## config.mk

```make
export PLATFORM = asap7
export DESIGN_NAME = hamming16t11d_scrub_mem
export DESIGN_NICKNAME = d
export VERILOG_FILES = /design/src/rtl/hamming16t11d_pkg.sv /design/src/rtl/hamming16t11d_dec.sv /design/src/rtl/hamming16t11d_enc.sv /design/src/rtl/hamming16t11d_scrub_mem.sv
export SDC_FILE = /design/constraint.sdc
export NUM_CORES = 1
export LEC_CHECK = 0
export BUFFER_PORTS_ARGS = -buffer_cell BUFx4_ASAP7_75t_R
export CORE_MARGIN = 1
export CORE_UTILIZATION = 30
export CORNER = BC
export CTS_BUF_LIST = BUFx8_ASAP7_75t_R BUFx16f_ASAP7_75t_R
export DETAILED_ROUTE_END_ITERATION = 12
export MAX_ROUTING_LAYER = M5
export PLACE_DENSITY_LB_ADDON = 0.25
export SYNTH_ARGS = -nofsm -noshare
export SYNTH_HDL_FRONTEND = slang
export SYNTH_SLANG_ARGS = --single-unit
```

## constraint.sdc

```tcl
# times in ps, capacitances in fF
create_clock -name clk_i -period 610 [get_ports clk_i]
set_input_delay 91.5 -clock clk_i [delete_from_list [all_inputs] [get_ports clk_i]]
set_output_delay 91.5 -clock clk_i [all_outputs]
set_load 2 [all_outputs]
```

## src/rtl/hamming16t11d_pkg.sv

```systemverilog
// Shared constants and types for the 16t11d SECDED storage slice.
//   DATA_W / CODE_W / N_CHECKB : data, codeword and Hamming check-bit widths
//   code_t / data_t            : codeword and data word types
//   DATA_POS                   : codeword position of each data bit
//   dec_status_e               : decoder verdict (clean, corrected, uncorrectable)
package hamming16t11d_pkg;

  localparam int unsigned DATA_W   = 11;
  localparam int unsigned CODE_W   = 16;
  localparam int unsigned N_CHECKB = 4;

  typedef logic [CODE_W-1:0] code_t;
  typedef logic [DATA_W-1:0] data_t;

  // Non-power-of-two positions, i.e. every slot not taken by a check bit or bit 0.
  localparam int unsigned DATA_POS [DATA_W] = '{3, 5, 6, 7, 9, 10, 11, 12, 13, 14, 15};

  typedef enum logic [1:0] {
    CLEAN = 2'd0,
    SEC   = 2'd1,
    DED   = 2'd2
  } dec_status_e;

endpackage

```

## src/rtl/hamming16t11d_dec.sv

```systemverilog
// Combinational 16t11d SECDED decoder.
//   code_i   : stored codeword
//   data_o   : corrected data (uncorrected pass-through on DED)
//   status_o : CLEAN, SEC (single error fixed) or DED (double error detected)
module hamming16t11d_dec
  import hamming16t11d_pkg::*;
(
  input  code_t       code_i,
  output data_t       data_o,
  output dec_status_e status_o
);

  logic [3:0] syndrome;
  logic       parity;
  code_t      corrected;

  always_comb begin
    syndrome = '0;
    for (int i = 1; i < int'(CODE_W); i++) begin
      if (code_i[4'(i)]) begin
        syndrome = syndrome ^ 4'(i);
      end
    end
    parity    = ^code_i;
    corrected = code_i;
    status_o  = CLEAN;
    if (parity) begin
      // Syndrome 0 with odd parity points at bit 0 itself; data is unaffected.
      corrected[syndrome] = ~code_i[syndrome];
      status_o            = SEC;
    end else if (syndrome != '0) begin
      status_o = DED;
    end
    data_o = '0;
    for (int i = 0; i < int'(DATA_W); i++) begin
      data_o[4'(i)] = corrected[4'(DATA_POS[i])];
    end
  end

endmodule

```

## src/rtl/hamming16t11d_enc.sv

```systemverilog
// Combinational 11->16 SECDED encoder.
//   data_i : 11-bit data word
//   code_o : 16-bit codeword (bit 0 overall parity, check bits at 1/2/4/8)
module hamming16t11d_enc
  import hamming16t11d_pkg::*;
(
  input  data_t data_i,
  output code_t code_o
);

  code_t code;

  always_comb begin
    code = '0;
    for (int i = 0; i < int'(DATA_W); i++) begin
      code[4'(DATA_POS[i])] = data_i[4'(i)];
    end
    // Check positions never fall inside another check bit's cover set, so the
    // accumulation below only ever reads data bits (or its own still-zero slot).
    for (int k = 0; k < int'(N_CHECKB); k++) begin
      for (int p = 3; p < int'(CODE_W); p++) begin
        if ((((p >> k) & 1) == 1) && (p != (1 << k))) begin
          code[4'(1 << k)] = code[4'(1 << k)] ^ code[4'(p)];
        end
      end
    end
    code[0] = ^code[CODE_W-1:1];
  end

  assign code_o = code;

endmodule

```

## src/rtl/hamming16t11d_scrub_mem.sv

```systemverilog
// SECDED-protected register file with background scrubber and error counters.
//   we_i/waddr_i/wdata_i/inj_mask_i : write port, mask XORed into the stored codeword
//   re_i/raddr_i -> rdata_o/rvalid_o/rsec_o/rded_o : 1-cycle read port, read-first
//   scrub_en_i/scrub_busy_o          : scrubber enable, busy while in READ or FIX
//   clr_cnt_i/sec_cnt_o/ded_cnt_o    : saturating SEC/DED event counters
//   ded_addr_o                       : address of the most recent DED
module hamming16t11d_scrub_mem
  import hamming16t11d_pkg::*;
#(
  parameter int unsigned DEPTH        = 16,
  parameter int unsigned SCRUB_PERIOD = 1024,
  parameter int unsigned CNT_W        = 16
) (
  input  logic                     clk_i,
  input  logic                     rstn_i,
  input  logic                     we_i,
  input  logic [$clog2(DEPTH)-1:0] waddr_i,
  input  logic [DATA_W-1:0]        wdata_i,
  input  logic [CODE_W-1:0]        inj_mask_i,
  input  logic                     re_i,
  input  logic [$clog2(DEPTH)-1:0] raddr_i,
  output logic [DATA_W-1:0]        rdata_o,
  output logic                     rvalid_o,
  output logic                     rsec_o,
  output logic                     rded_o,
  input  logic                     scrub_en_i,
  output logic                     scrub_busy_o,
  input  logic                     clr_cnt_i,
  output logic [CNT_W-1:0]         sec_cnt_o,
  output logic [CNT_W-1:0]         ded_cnt_o,
  output logic [$clog2(DEPTH)-1:0] ded_addr_o
);

  localparam int unsigned AddrW  = $clog2(DEPTH);
  localparam int unsigned TimerW = (SCRUB_PERIOD > 1) ? $clog2(SCRUB_PERIOD) : 1;

  typedef enum logic [1:0] {StIdle, StWait, StRead, StFix} scrub_state_e;

  code_t              mem_q [DEPTH];
  code_t              mem_d [DEPTH];
  data_t              rdata_q, rdata_d;
  logic               rvalid_q, rvalid_d;
  logic               rsec_q, rsec_d;
  logic               rded_q, rded_d;
  scrub_state_e       state_q, state_d;
  logic [TimerW-1:0]  timer_q, timer_d;
  logic [AddrW-1:0]   ptr_q, ptr_d;
  data_t              sc_data_q, sc_data_d;
  dec_status_e        sc_status_q, sc_status_d;
  logic [CNT_W-1:0]   sec_cnt_q, sec_cnt_d;
  logic [CNT_W-1:0]   ded_cnt_q, ded_cnt_d;
  logic [AddrW-1:0]   ded_addr_q, ded_addr_d;

  code_t       wr_code, wb_code;
  data_t       rd_dec_data, sc_dec_data;
  dec_status_e rd_dec_status, sc_dec_status;
  logic        rd_sec, rd_ded, sc_sec, sc_ded, wb_en;
  logic [1:0]  sec_inc, ded_inc;

  hamming16t11d_enc u_enc_wr (
    .data_i (wdata_i),
    .code_o (wr_code)
  );

  hamming16t11d_enc u_enc_wb (
    .data_i (sc_data_q),
    .code_o (wb_code)
  );

  hamming16t11d_dec u_dec_rd (
    .code_i   (mem_q[raddr_i]),
    .data_o   (rd_dec_data),
    .status_o (rd_dec_status)
  );

  hamming16t11d_dec u_dec_sc (
    .code_i   (mem_q[ptr_q]),
    .data_o   (sc_dec_data),
    .status_o (sc_dec_status)
  );

  function automatic logic [CNT_W-1:0] sat_add(input logic [CNT_W-1:0] cnt,
                                               input logic [1:0]       inc);
    logic [CNT_W:0] sum;
    sum = {1'b0, cnt} + (CNT_W+1)'(inc);
    return sum[CNT_W] ? {CNT_W{1'b1}} : sum[CNT_W-1:0];
  endfunction

  always_comb begin
    rd_sec  = re_i && (rd_dec_status == SEC);
    rd_ded  = re_i && (rd_dec_status == DED);
    sc_sec  = (state_q == StFix) && (sc_status_q == SEC);
    sc_ded  = (state_q == StFix) && (sc_status_q == DED);
    // A user write to the scrubbed word already carries fresh data, so the repair is dropped.
    wb_en   = sc_sec && !(we_i && (waddr_i == ptr_q));
    sec_inc = {1'b0, rd_sec} + {1'b0, sc_sec};
    ded_inc = {1'b0, rd_ded} + {1'b0, sc_ded};

    mem_d = mem_q;
    if (wb_en) begin
      mem_d[ptr_q] = wb_code;
    end
    if (we_i) begin
      mem_d[waddr_i] = wr_code ^ inj_mask_i;
    end

    rvalid_d = re_i;
    rdata_d  = re_i ? rd_dec_data : rdata_q;
    rsec_d   = rd_sec;
    rded_d   = rd_ded;

    sec_cnt_d = clr_cnt_i ? '0 : sat_add(sec_cnt_q, sec_inc);
    ded_cnt_d = clr_cnt_i ? '0 : sat_add(ded_cnt_q, ded_inc);

    ded_addr_d = ded_addr_q;
    if (rd_ded) begin
      ded_addr_d = raddr_i;
    end else if (sc_ded) begin
      ded_addr_d = ptr_q;
    end

    state_d     = state_q;
    timer_d     = timer_q;
    ptr_d       = ptr_q;
    sc_data_d   = sc_data_q;
    sc_status_d = sc_status_q;
    unique case (state_q)
      StIdle: begin
        timer_d = '0;
        if (scrub_en_i) begin
          state_d = StWait;
        end
      end
      StWait: begin
        if (!scrub_en_i) begin
          state_d = StIdle;
          timer_d = '0;
        end else if (timer_q == TimerW'(SCRUB_PERIOD - 1)) begin
          state_d = StRead;
          timer_d = '0;
        end else begin
          timer_d = timer_q + TimerW'(1);
        end
      end
      StRead: begin
        sc_data_d   = sc_dec_data;
        sc_status_d = sc_dec_status;
        state_d     = StFix;
      end
      StFix: begin
        ptr_d   = ptr_q + AddrW'(1);
        state_d = scrub_en_i ? StWait : StIdle;
      end
      default: state_d = StIdle;
    endcase
  end

  always_ff @(posedge clk_i or negedge rstn_i) begin
    if (!rstn_i) begin
      mem_q       <= '{default: '0};
      rdata_q     <= '0;
      rvalid_q    <= 1'b0;
      rsec_q      <= 1'b0;
      rded_q      <= 1'b0;
      state_q     <= StIdle;
      timer_q     <= '0;
      ptr_q       <= '0;
      sc_data_q   <= '0;
      sc_status_q <= CLEAN;
      sec_cnt_q   <= '0;
      ded_cnt_q   <= '0;
      ded_addr_q  <= '0;
    end else begin
      mem_q       <= mem_d;
      rdata_q     <= rdata_d;
      rvalid_q    <= rvalid_d;
      rsec_q      <= rsec_d;
      rded_q      <= rded_d;
      state_q     <= state_d;
      timer_q     <= timer_d;
      ptr_q       <= ptr_d;
      sc_data_q   <= sc_data_d;
      sc_status_q <= sc_status_d;
      sec_cnt_q   <= sec_cnt_d;
      ded_cnt_q   <= ded_cnt_d;
      ded_addr_q  <= ded_addr_d;
    end
  end

  assign rdata_o      = rdata_q;
  assign rvalid_o     = rvalid_q;
  assign rsec_o       = rsec_q;
  assign rded_o       = rded_q;
  assign scrub_busy_o = (state_q == StRead) || (state_q == StFix);
  assign sec_cnt_o    = sec_cnt_q;
  assign ded_cnt_o    = ded_cnt_q;
  assign ded_addr_o   = ded_addr_q;

endmodule
```

# --- Word-level counts from Yosys, hierarchy flattened ---
# Cells that the tools add are included.
op_classes:
  muxes: 58
  magnitude_cmp: 9
  n_addsub: 6
  bitwise: 18
  reduce_logical: 20
  eq_ne: 11
op_table:
  columns: ["cell", "n"]
  rows:
  - ["bitwise mux 256 bit", 2]
  - ["two-way mux 256 bit", 2]
  - ["two-way mux 16 bit", 10]
  - ["binary-select mux 16 bit (select 4 bit)", 2]
  - ["demux 16 bit (select 4 bit)", 2]
  - ["adder 16 x 2 -> 17 bit", 2]
  - ["bitwise mux 16 bit", 2]
  - ["parity 16 bit", 2]
  - ["two-way mux 13 bit", 2]
  - ["two-way mux 3 bit", 8]
  - ["two-way mux 2 bit", 11]
  - ["two-way mux 10 bit", 2]
  - ["one-hot mux 10 bit (2 select lines)", 1]
  - ["bitwise XOR 16 bit", 1]
  - ["greater-or-equal comparator 5 bit (second input constant)", 3]
  - ["NOT 4 -> 5 bit", 3]
  - ["NOT 2 bit", 6]
  - ["adder 10 x 1 -> 10 bit (second input constant)", 1]
  - ["== test 10 bit (second input constant)", 1]
  - ["logical AND 1 bit", 10]
  - ["less-than comparator 3 x 5 -> 1 bit (second input constant)", 2]
  - ["less-than comparator 5 x 1 -> 1 bit (second input constant)", 2]
  - ["binary-select mux 1 bit (select 4 bit)", 2]
  - ["demux 1 bit (select 4 bit)", 2]
  - ["20 further kinds", 41]
word_totals:
  output_inout_bits: 51
  elab_cells: 150
  regBits: 329

# --- Depth between registers and ports, before layout ---
# Gate-level depths: netlist of run 1.
logic_depth:
  depth_word: 24
  ltp_mapped: 24
  depth_no_buf: 21

# --- Modules after synthesis ---
# Synthesis of run 1 repeated with hierarchy kept, for this count alone.
unflattened:
  cells_unflattened: 2913
  area_unflattened_um2: 362.473
modules_own_cells:
  columns: ["module", "area_per_inst_um2", "seq_area_each_um2", "n_inst", "cells_per_inst"]
  rows:
  - ["hamming16t11d_scrub_mem", 344.234, 126.992, 1, 2748]
  - ["hamming16t11d_dec at u_dec_rd", 8.121, 0.000, 1, 65]
  - ["hamming16t11d_dec at u_dec_sc", 7.698, 0.000, 1, 66]
  - ["hamming16t11d_enc", 1.210, 0.000, 2, 17]

# --- Least setup slack after synthesis of run 1 ---
# No wires, ideal clock.
synth_path:
  kind: "input to register"
  start: "input raddr_i[0]"
  end: "register ded_cnt_q[14], in the netlist ded_cnt_o[14]"
  arrival_time_ps: 622.8
  cell_stages: 24
  path_buffers: 3
  setup_slack_ps: -27.6
  required_ps: 595.2
  cell_sequence: "BUFx6f > BUFx6f > BUFx4f > NAND2x1 > OA211x2 > OR3x1 > AO21x1 > AND2x2 > XOR2x2 > XNOR2x1 > XNOR2x1 > XNOR2x2 > OR2x2 > INVx1 > FAx1 > OR3x1 > OR3x1 > OR3x1 > OR3x1 > OR3x1 > OR3x1 > INVx1 > AO21x1 > AND3x1"
synth_between:
  elab_chain_len: 23
  elab_cells_between_ends: 25
synth_rtl:
  columns: ["item", "line_no", "rtl"]
  rows:
  - ["from (decl)", "hamming16t11d_scrub_mem.sv:21", "input logic [$clog2(DEPTH)-1:0] raddr_i,"]
  - ["NOT 4 -> 5 bit (implied by the code) *", "hamming16t11d_scrub_mem.sv:71", ".code_i (mem_q[raddr_i]),"]
  - ["binary-select mux 16 bit (select 4 bit) *", "hamming16t11d_scrub_mem.sv:71", null]
  - ["two-way mux 16 bit (implied by the code) * (2 in series)", "hamming16t11d_scrub_mem.sv:71", null]
  - ["two-way mux 1 bit", "hamming16t11d_dec.sv:20", "if (code_i[4'(i)]) begin"]
  - ["two-way mux 2 bit", "hamming16t11d_dec.sv:20", null]
  - ["NOT 2 bit (no line)", null, null]
  - ["two-way mux 2 bit", "hamming16t11d_dec.sv:20", null]
  - ["two-way mux 3 bit", "hamming16t11d_dec.sv:20", null]
  - ["[... 8 more ...]", null, null]
  - ["== test 2 bit *", "hamming16t11d_scrub_mem.sv:91", "rd_ded = re_i && (rd_dec_status == DED);"]
  - ["logical AND 1 bit *", "hamming16t11d_scrub_mem.sv:91", null]
  - ["named net rd_ded", "hamming16t11d_scrub_mem.sv:57", "logic rd_sec, rd_ded, sc_sec, sc_ded, wb_en;"]
  - ["adder 1 x 1 -> 2 bit *", "hamming16t11d_scrub_mem.sv:97", "ded_inc = {1'b0, rd_ded} + {1'b0, sc_ded};"]
  - ["adder 16 x 2 -> 17 bit *", "hamming16t11d_scrub_mem.sv:85", "sum = {1'b0, cnt} + (CNT_W+1)'(inc);"]
  - ["two-way mux 16 bit *", "hamming16t11d_scrub_mem.sv:86", "return sum[CNT_W] ? {CNT_W{1'b1}} : sum[CNT_W-1:0];"]
  - ["two-way mux 16 bit *", "hamming16t11d_scrub_mem.sv:113", "ded_cnt_d = clr_cnt_i ? '0 : sat_add(ded_cnt_q, ded_inc);"]
  - ["named net ded_cnt_d[14]", "hamming16t11d_scrub_mem.sv:51", "logic [CNT_W-1:0] ded_cnt_q, ded_cnt_d;"]
  - ["to (signal assigned)", "hamming16t11d_scrub_mem.sv:185", "ded_cnt_q <= ded_cnt_d;"]
  - ["to (decl)", "hamming16t11d_scrub_mem.sv:51", null]
# The timed path passes the listed nets; every way through them passes the cells marked *. The select of a mux whose other input is x is not followed.
# A chain may end at the register's enable or synchronous reset.

# --- Worst setup path in the final report of run 1 ---
layout_path:
  start: "input raddr_i[2]"
  end: "register ded_cnt_q[14], in the netlist ded_cnt_o[14]"
# The elaborated chain is that of the path after synthesis.

==> results.json, run 1 <==
{
  "r2r-start": "mem_q[129]",
  "grt_max_degree": 84,
  "finalHoldViolCount": 0,
  "dp_slack_ps": -15.23,
  "wire_per_inst_um": 3.080,
  "post-route-drc-count": 0,
  "crit_type": "in2reg",
  "viasPerCell": 8.121,
  "cp-start-kind": "primary input",
  "die-area_um2": 1182,
  "wl_mm": 9.343,
  "busiest_layer": "M2",
  "endpoint": "ded_cnt_o[14]",
  "syn-instance-count": 2376,
  "stdcell_count": 3033,
  "timing.rr.end": "ded_cnt_o[14]",
  "worst_slack_ps": 49.43,
  "rows": 119,
  "synth.distinct_cells": 42,
  "hpwl_mm": 6.196,
  "status": "finished clean",
  "grt_setup_unrepaired": "no",
  "nets": 2764,
  "min_path_type": "in2async",
  "worstMarginPinSlew_ps": 270.2,
  "io_buffers": 81,
  "antenna_cells": 0,
  "ant_nets": 0,
  "worst_setup_path_end_kind": "flop",
  "final_common_cell": "INVx1",
  "io_pins": 92,
  "r2r_setup_slack_ps": 94,
  "cts_resized": 0,
  "numCtsBuffers": 20,
  "max_cap_violations": 0,
  "die_w_um": 34.38,
  "fin_util_pct": 33.60,
  "skew_ps": 8.026,
  "p_leak_nw": 182.4,
  "slew-limit-headroom_pct": 15.55,
  "cts_buffer_depth": 3,
  "clock_sinks": 329,
  "cts_tree": "done",
  "die_h_um": 34.38,
  "grt_util_m4_pct": 1.775,
  "cp-startpoint": "raddr_i[2]",
  "place.gp.congestion": 0.6613,
  "dr.pass1.iters": 4,
  "synth_seq_cells": 329,
  "hold_buffers": 0,
  "clock_latency_ps": 74,
  "rr_worst_depth": 21,
  "crit_fanout": 14,
  "yosysWarningCount": 1,
  "setup_viol": 0,
  "overflow": 0,
  "seq_area_frac_synth_pct": 39.64,
  "power_mw": 2.827,
  "vias": 24630,
  "clockRootBuffer": "BUFx8",
  "power.density_nw_per_um2": 8097,
  "dp.cells": 2997,
  "grt_pass1_vias": 21350,
  "clock.fmax_mhz": 1784,
  "cts_setup_buffers": 0,
  "final_cell_mix": "333 x INVx1, 329 x DFFASRHQNx1, 329 x TIEHIx1",
  "syn_area_um2": 314.6,
  "initial_utilization_pct": 30.27,
  "post-route-period-util_pct": 91.90,
  "core_um2": 1039,
  "grt_pass1_wl_mm": 13.34,
  "grt.m2_usage_pct": 22.46,
  "htreeDepth": 1,
  "cp.arrival_ps": 616,
  "drt_iter0_drc": 952,
  "drv_slew": 0,
  "syn_area_per_cell_um2": 0.1324,
  "area_growth_pct": 10.99,
  "use_m3_pct": 18.62,
  "drive_gt1_share_pct": 23.84,
  "period_needed_ps": 560.6,
  "cts.clk_slew.worst_paths_ps": 12,
  "cp.required_ps": 666,
  "ir_drop_uv": 4309,
  "grt_usage_pct": 11.88
}
-- worst max-delay path: stages --
cell and delay [ps]:
BUFx4 22, INVx1 17, BUFx3 24, OA211x2 32, OR3x1 19, OA211x2 28, NOR2x1 18, XNOR2x2 28
XNOR2x1 18, XNOR2x1 18, XNOR2x2 30, OR2x2 20, INVx2 9, FAx1 24, OR3x2 32, OR3x1 22
OR3x2 25, OR3x1 22, OR3x1 23, OR3x1 27, INVx1 14, AO21x1 14, AND3x1 17
-- metal layers --
layer,vias to the layer above,wire (µm)
M5,0,242
M6,0,0
M4,176,883
M3,1804,4546
M7,-,0
M1,8451,-
M2,14200,3671
-- cell families (layout without fill, tap and decap cells) --
family	count (synthesis)	in the layout	synth area share, %
AOI/OAI and AO/OA	569	569	21.65
buffers and inverters	524	553	9.861
and+or+nand+nor	871	871	24.62
DFF	329	329	39.64
xor gates and xnor gates	78	78	4.032
other	2	332	0.02780
adders and majority gates	3	3	0.1715
-- final cells by class --
cell class | instances | area [µm²]
Multi-Input combinational cell | 1521 | 159.0
Fill cell | 4882 | 690.1
Tie cell | 332 | 14.52
Inverter | 331 | 14.51
Tap cell | 298 | 8.690
Sequential cell | 329 | 124.7
Clock inverter | 13 | 1.385
Timing Repair Buffer | 186 | 19.73
Clock buffer | 23 | 6.648
-- worst min-delay path by stage --
stage | start | endpoint | slack (ps) | depth (start not counted)
2_1_floorplan | sc_status_q[1] | sc_status_q[1] | 38 | 1
4_1_cts | rstn_i | mem_q[216] | 26 | 1
5_1_grt | re_i | rvalid_o | 27 | 1
3_3_place_gp | sc_status_q[1] | sc_status_q[1] | 39 | 1
6_report | rstn_i | mem_q[216] | 29 | 1
3_5_place_dp | sc_status_q[1] | sc_status_q[1] | 40 | 1
-- power breakdown --
| group | internal (mW) | switching (mW) | total [mW] | leakage [nW] |
|---|---|---|---|---|
| Combinational | 0.603 | 0.529 | 1.13 | 138 |
| Clock | 0.318 | 0.316 | 0.634 | 7.28 |
| Sequential | 0.891 | 0.170 | 1.06 | 37.4 |
| Total | 1.81 | 1.02 | 2.83 | 182 |
-- cell usage after synthesis --
master       count  area share (%)
AO32x1           1           0.037
BUFx3           31            0.86
OR2x2           26            0.72
NOR3x1           3            0.15
NAND2x1        272             7.6
TIEHIx1          1           0.014
AOI211x1         6            0.33
AND2x2          36             1.0
MAJx2            1           0.042
AO221x1        128             5.9
OR5x1            5            0.19
OR3x1          180             5.0
TIELOx1          1           0.014
OA22x2           1           0.046
BUFx4f           6            0.22
AND3x1          91             2.5
INVx1          330             4.6
XOR2x2          18            0.92
OA33x2          15            0.70
AOI22x1          2           0.093
XNOR2x1         12            0.67
AND4x2           2           0.074
AO21x1          92             2.6
INVx2            1           0.019
DFFASRHQNx1    329              40
OAI21x1         24            0.89
BUFx2          140             3.2
NAND3x1          4            0.20
FAx1             2            0.13
BUFx12f          5            0.42
OA21x2          20            0.65
AND3x2           2           0.065
AOI21x1         26            0.96
AND5x1           2           0.074
XNOR2x2         48             2.4
BUFx6f          11            0.51
AND4x1          14            0.45
AO211x2          1           0.074
OA211x2        253             9.4
OR3x2            1           0.032
NOR2x1         217             6.0
OR4x1           16            0.52
-- state kept, by name, indices dropped and copies added, names as in the netlist, 4 cells and up --
name	cells
ded_addr_o	4
ded_cnt_o	16
mem_q	256
ptr_q	4
rdata_o	8
sc_data_q	8
sec_cnt_o	16
timer_q	10
-- per-stage QoR --
step	hold WS, ps	cell area [µm²]	setup TNS (ps)
floorplan	38.03	330.3	-5.309
global placement	39.21	341.2	-82.15
detailed placement	39.78	341.2	-126.5
CTS	25.85	349.2	0
global route	27.03	349.2	0
finish	29.34	349.2	0
Note: power is estimated with default switching activity, not from simulation.
==> inputs of run 2 (changes only) <==
Settings changed: CELL_PAD_IN_SITES_DETAIL_PLACEMENT set to 1, CELL_PAD_IN_SITES_GLOBAL_PLACEMENT set to 2.
==> results.json, run 2 (synthesis gave the netlist of run 1 again) <==
{
  "power.switching_mw": 1.021,
  "power.density_nw_per_um2": 8163,
  "vias": 24510,
  "place.gp.congestion": 0.6519,
  "clock_latency_ps": 73,
  "fin_util_pct": 33.60,
  "die_h_um": 34.38,
  "max_cap_violations": 0,
  "cp-start-kind": "primary input",
  "numCtsBuffers": 21,
  "r2r-start": "mem_q[193]",
  "min_path_type": "in2async",
  "use_m3_pct": 21.12,
  "dr.pass1.iters": 4,
  "r2r_setup_slack_ps": 95,
  "cp.required_ps": 663,
  "combPwrFrac_pct": 39.9,
  "viasPerCell": 8.068,
  "skew_ps": 8.359,
  "grt_max_degree": 121,
  "dp.cells": 3001,
  "timing.rr.end": "sec_cnt_o[7]",
  "stdcell_count": 3038,
  "top_register": "mem_q",
  "dp_slack_ps": -12.98,
  "antenna_cells": 0,
  "htreeDepth": 1,
  "clockRootBuffer": "BUFx8",
  "final_common_cell": "INVx1",
  "post-route-period-util_pct": 91.22,
  "cts_resized": 0,
  "wl_mm": 10.25,
  "nets": 2769,
  "worst_setup_path_end_kind": "flop",
  "die-area_um2": 1182,
  "core_um2": 1039,
  "wire_per_inst_um": 3.373,
  "die_w_um": 34.38,
  "clockPowerShare_pct": 22.9,
  "p_sw_share_pct": 35.82,
  "worst_slack_ps": 53.54,
  "initial_utilization_pct": 30.27,
  "slew-limit-headroom_pct": 10.96,
  "design_area_um2": 349.1,
  "worstMarginPinSlew_ps": 284.9,
  "cp-startpoint": "raddr_i[0]",
  "setup_viol": 0,
  "grt_usage_pct": 13.15,
  "overflow": 0,
  "endpoint": "sec_cnt_o[7]",
  "post-route-drc-count": 0,
  "grt_pass1_wl_mm": 14.52,
  "area_growth_pct": 10.97,
  "cts_buffer_depth": 3,
  "drt_iter0_drc": 750,
  "clock.fmax_mhz": 1797,
  "seqPwrFrac_pct": 37.2,
  "cts.clk_slew.worst_paths_ps": 13,
  "cp.arrival_ps": 609,
  "hpwl_mm": 6.655,
  "crit_type": "in2reg",
  "largest_reg_flops": 256,
  "ir_drop_uv": 3885,
  "cts_tree": "done",
  "grt_setup_unrepaired": "no",
  "n_fill_cell": 5877,
  "p_int_mw": 1.829,
  "crit_fanout": 24,
  "finalSetupTns_ps": 0,
  "cts_setup_buffers": 0,
  "drive_gt1_share_pct": 24.05,
  "final_cell_mix": "331 x INVx1, 329 x DFFASRHQNx1, 329 x TIEHIx1",
  "clock_sinks": 329,
  "busiest_layer": "M2",
  "placed_cell_area_um2": 341.2,
  "hold_buffers": 0,
  "drv_slew": 0,
  "rows": 119,
  "status": "finished clean",
  "rr_worst_depth": 20,
  "p_leak_nw": 182.7,
  "ant_nets": 0,
  "finalHoldViolCount": 0,
  "io_buffers": 81,
  "io_pins": 92,
  "grt.m2_usage_pct": 24.69,
  "grt_pass1_vias": 22120,
  "grt_util_m4_pct": 1.691,
  "period_needed_ps": 556.5
}
run 2: changes by cell type in the layout (fill, tap and decap cells not counted), moves of 2 or more:
cell    change
BUFx6f     -11
BUFx8       +3
BUFx3      +14
INVx1       -2
run 2: metrics by stage:
stage / hold slack [ps] / total power, mW
final: 20.64 / 2.850
after global placement: 39.29 / 2.200
after global routing: 18.43 / 2.950
after CTS: 15.83 / 2.864
after floorplan: 38.03 / 1.986
after detailed placement: 40.50 / 2.209
run 2: cell type report:
cell class | count | area, µm² | share of cell area (%)
Timing Repair Buffer | 190 | 19.79 | 5.667
Clock inverter | 11 | 0.7582 | 0.2171
Sequential cell | 329 | 124.7 | 35.72
Inverter | 331 | 14.51 | 4.155
Clock buffer | 26 | 7.173 | 2.055
Tie cell | 332 | 14.52 | 4.159
Tap cell | 298 | 8.690 | 2.489
Multi-Input combinational cell | 1521 | 159.0 | 45.54
run 2: how the worst min path moves through the flow:
stage	from	endpoint	depth (start not counted)
2_1_floorplan	sc_status_q[1]	sc_status_q[1]	1
3_3_place_gp	sc_status_q[1]	sc_status_q[1]	1
3_5_place_dp	mem_q[93]	mem_q[93]	1
4_1_cts	rstn_i	sec_cnt_o[10]	1
5_1_grt	rstn_i	sec_cnt_o[10]	1
6_report	rstn_i	sec_cnt_o[10]	1
run 2: power groups by stage:
stage	clock network, mW	logic (mW)	registers (mW)
finish	0.651	1.14	1.06
global route	0.687	1.19	1.07
CTS	0.663	1.14	1.06
floorplan	0	0.933	1.05
global placement	0	1.13	1.07
detailed placement	0	1.13	1.08
run 2: per-layer routing:
layer  vias up  wire length (µm)
M6           0                 0
M3        1276              5073
M5           0               235
M2       14620              4228
M7           -                 0
M1        8463                 -
M4         149               710
run 2: critical path: stages:
cell     delay, ps
BUFx5           17
BUFx6f          20
BUFx6f          24
NAND2x1          8
OA211x2         26
OR3x1           24
AND3x1          15
NOR2x1          17
XNOR2x2         26
XNOR2x2         27
XNOR2x1         16
XNOR2x2         25
AND2x2          19
FAx1            17
OR3x2           30
OR3x1           24
OR3x2           26
OR3x2           26
OR3x1           28
OR2x2           22
OR3x2           26
BUFx6f          18
AOI21x1          9
==> inputs of run 3 (changes only) <==
Settings changed: SYNTH_HIERARCHICAL set to 1, SYNTH_MINIMUM_KEEP_SIZE set to 0.
==> results.json, run 3 <==
{
  "io_buffers": 88,
  "hold_buffers": 0,
  "numCtsBuffers": 22,
  "p_int_mw": 2.078,
  "status": "finished clean",
  "ant_nets": 0,
  "syn_area_um2": 360.5,
  "worstMarginPinSlew_ps": 226.1,
  "viasPerCell": 8.696,
  "clockPowerShare_pct": 21.7,
  "drive_gt1_share_pct": 27.72,
  "io_pins": 92,
  "post-route-period-util_pct": 87.73,
  "finalSetupTns_ps": 0,
  "clock_latency_ps": 77,
  "wl_m2_mm": 5.246,
  "place.gp.congestion": 0.6484,
  "clock_sinks": 332,
  "clockRootBuffer": "BUFx8",
  "finalHoldViolCount": 0,
  "wire_per_inst_um": 3.745,
  "grt_max_degree": 114,
  "area_growth_pct": 7.908,
  "power.density_nw_per_um2": 8308,
  "drt_iter0_drc": 940,
  "overflow": 0,
  "path_cells": "BUFx5 -> BUFx6f -> OA211x2 -> OR3x1 -> AND3x1 -> AO21x1 -> XNOR2x1 -> XNOR2x2 -> XNOR2x1 -> XNOR2x2 -> XNOR2x2 -> AOI21x1 -> INVx1 -> AND3x1 -> FAx1 -> OR4x1 -> OR5x1 -> OR4x2 -> OR2x2 -> AOI21x1",
  "wl_mm": 13.02,
  "p_sw_share_pct": 35.68,
  "seqPwrFrac_pct": 33.8,
  "grt_setup_unrepaired": "no",
  "die_h_um": 36.66,
  "cts_tree": "done",
  "cp.arrival_ps": 591,
  "vias": 30240,
  "clock.fmax_mhz": 1869,
  "top_register": "mem_q",
  "p_leak_nw": 216.5,
  "crit_slowest_cell": "OA211x2",
  "syn-instance-count": 2898,
  "grt_usage_pct": 14.47,
  "drv_slew": 0,
  "worst_setup_path_end_kind": "flop",
  "largest_reg_flops": 256,
  "cts_setup_buffers": 0,
  "die-area_um2": 1344,
  "grt_pass1_wl_mm": 17.94,
  "cp.required_ps": 666,
  "power.switching_mw": 1.153,
  "antenna_cells": 0,
  "max_stage_delay_ps": 39,
  "yosysWarningCount": 36,
  "cts_resized": 0,
  "htreeDepth": 1,
  "post-route-drc-count": 0,
  "min_path_type": "in2async",
  "syn_area_per_cell_um2": 0.1244,
  "crit_fanout": 32,
  "combPwrFrac_pct": 44.4,
  "critPathBufInv": 3,
  "critPathTopFamily": "simple AND/OR/NAND/NOR gates",
  "setup_viol": 0,
  "cp-start-kind": "primary input",
  "n_fill_cell": 6881,
  "cts.clk_slew.worst_paths_ps": 13,
  "slew-limit-headroom_pct": 29.35,
  "power_mw": 3.231,
  "top_layer_used": "M5",
  "dr.pass1.iters": 5,
  "grt_pass1_vias": 26090,
  "final_common_cell": "OR3x1",
  "m4_length_mm": 1.203,
  "crit_type": "in2reg",
  "route.m3.wl_mm": 6.319,
  "initial_utilization_pct": 30.13,
  "max_cap_violations": 0,
  "die_w_um": 36.66,
  "final_cell_mix": "492 x OR3x1, 431 x OA211x2, 332 x DFFASRHQNx1, 332 x TIEHIx1, 327 x INVx1",
  "ir_drop_uv": 3185,
  "cts_buffer_depth": 3,
  "nets": 3185,
  "period_needed_ps": 535.1,
  "cp_common_cell": "XNOR2x2",
  "core_um2": 1196,
  "hpwl_mm": 8.507,
  "rows": 128,
  "skew_ps": 10.15
}
run 3: final cells by class:
class / count / area, µm² / share of cell area (%)
inverter: 326 / 14.29 / 3.673
timing repair buffer: 183 / 19.01 / 4.888
clock buffer: 28 / 7.815 / 2.009
tap: 321 / 9.360 / 2.406
clock inverter: 10 / 0.9040 / 0.2324
multi-input combinational: 1926 / 196.4 / 50.49
tie: 351 / 15.35 / 3.947
sequential: 332 / 125.9 / 32.36
run 3: worst paths after layout:
check / cells past startpoint / startpoint / slack [ps] / endpoint
worst max-delay path: 20 / raddr_i[0] / 75 / sec_cnt_o[0]
worst min-delay path: 1 / rstn_i / 17 / ded_cnt_o[13]
worst max register to register: 19 / mem_q[173] / 113 / sec_cnt_o[0]
worst min register to register: 1 / timer_q[6] / 40 / timer_q[6]
max in group asynchronous: 3 / rstn_i / 397 / mem_q[1]
min in group clk_i: 1 / re_i / 35 / rvalid_o
run 3: power groups by stage:
stage          Combinational, mW  Sequential, mW  Clock [mW]
2_1_floorplan               1.22            1.09           0
3_3_place_gp                1.41            1.11           0
3_5_place_dp                1.43            1.11           0
4_1_cts                     1.43            1.09       0.710
5_1_grt                     1.50            1.10       0.733
6_report                    1.44            1.09       0.702
run 3: stage by stage:
stage / setup slack [ps] / util (%) / std cells / hold WS (ps) / cell area [µm²]
floorplan: 1.308 / - / 3244 / 37.92 / 376.0
global placement: 13.53 / 31.76 / 3438 / 39.11 / 379.9
detailed placement: 11.47 / 31.76 / 3438 / 40.16 / 379.9
CTS: 88.40 / 32.49 / 3476 / 16.34 / 388.6
global route: 71.10 / 32.52 / 3477 / 12.77 / 389.0
finish: 74.87 / 32.52 / 3477 / 16.53 / 389.0
run 3: worst reg2reg max path, stage by stage (launching register included):
cell and delay, ps:
DFFASRHQNx1 53, NAND2x1 9, OA211x2 26, AO21x1 20, AO21x1 20, AO21x1 22, XNOR2x1 19, XNOR2x2 23
XNOR2x1 17, XNOR2x2 29, XNOR2x2 23, AOI21x1 8, INVx1 7, AND3x1 23, FAx1 21, OR4x1 34
OR5x1 37, OR4x2 31, OR2x2 37, AOI21x1 17
run 3: layer usage:
metal,up-vias,track usage (%)
M5,0,1.458
M7,-,-
M3,1949,22.91
M6,0,-
M2,17940,27.00
M4,156,2.623
M1,10200,-
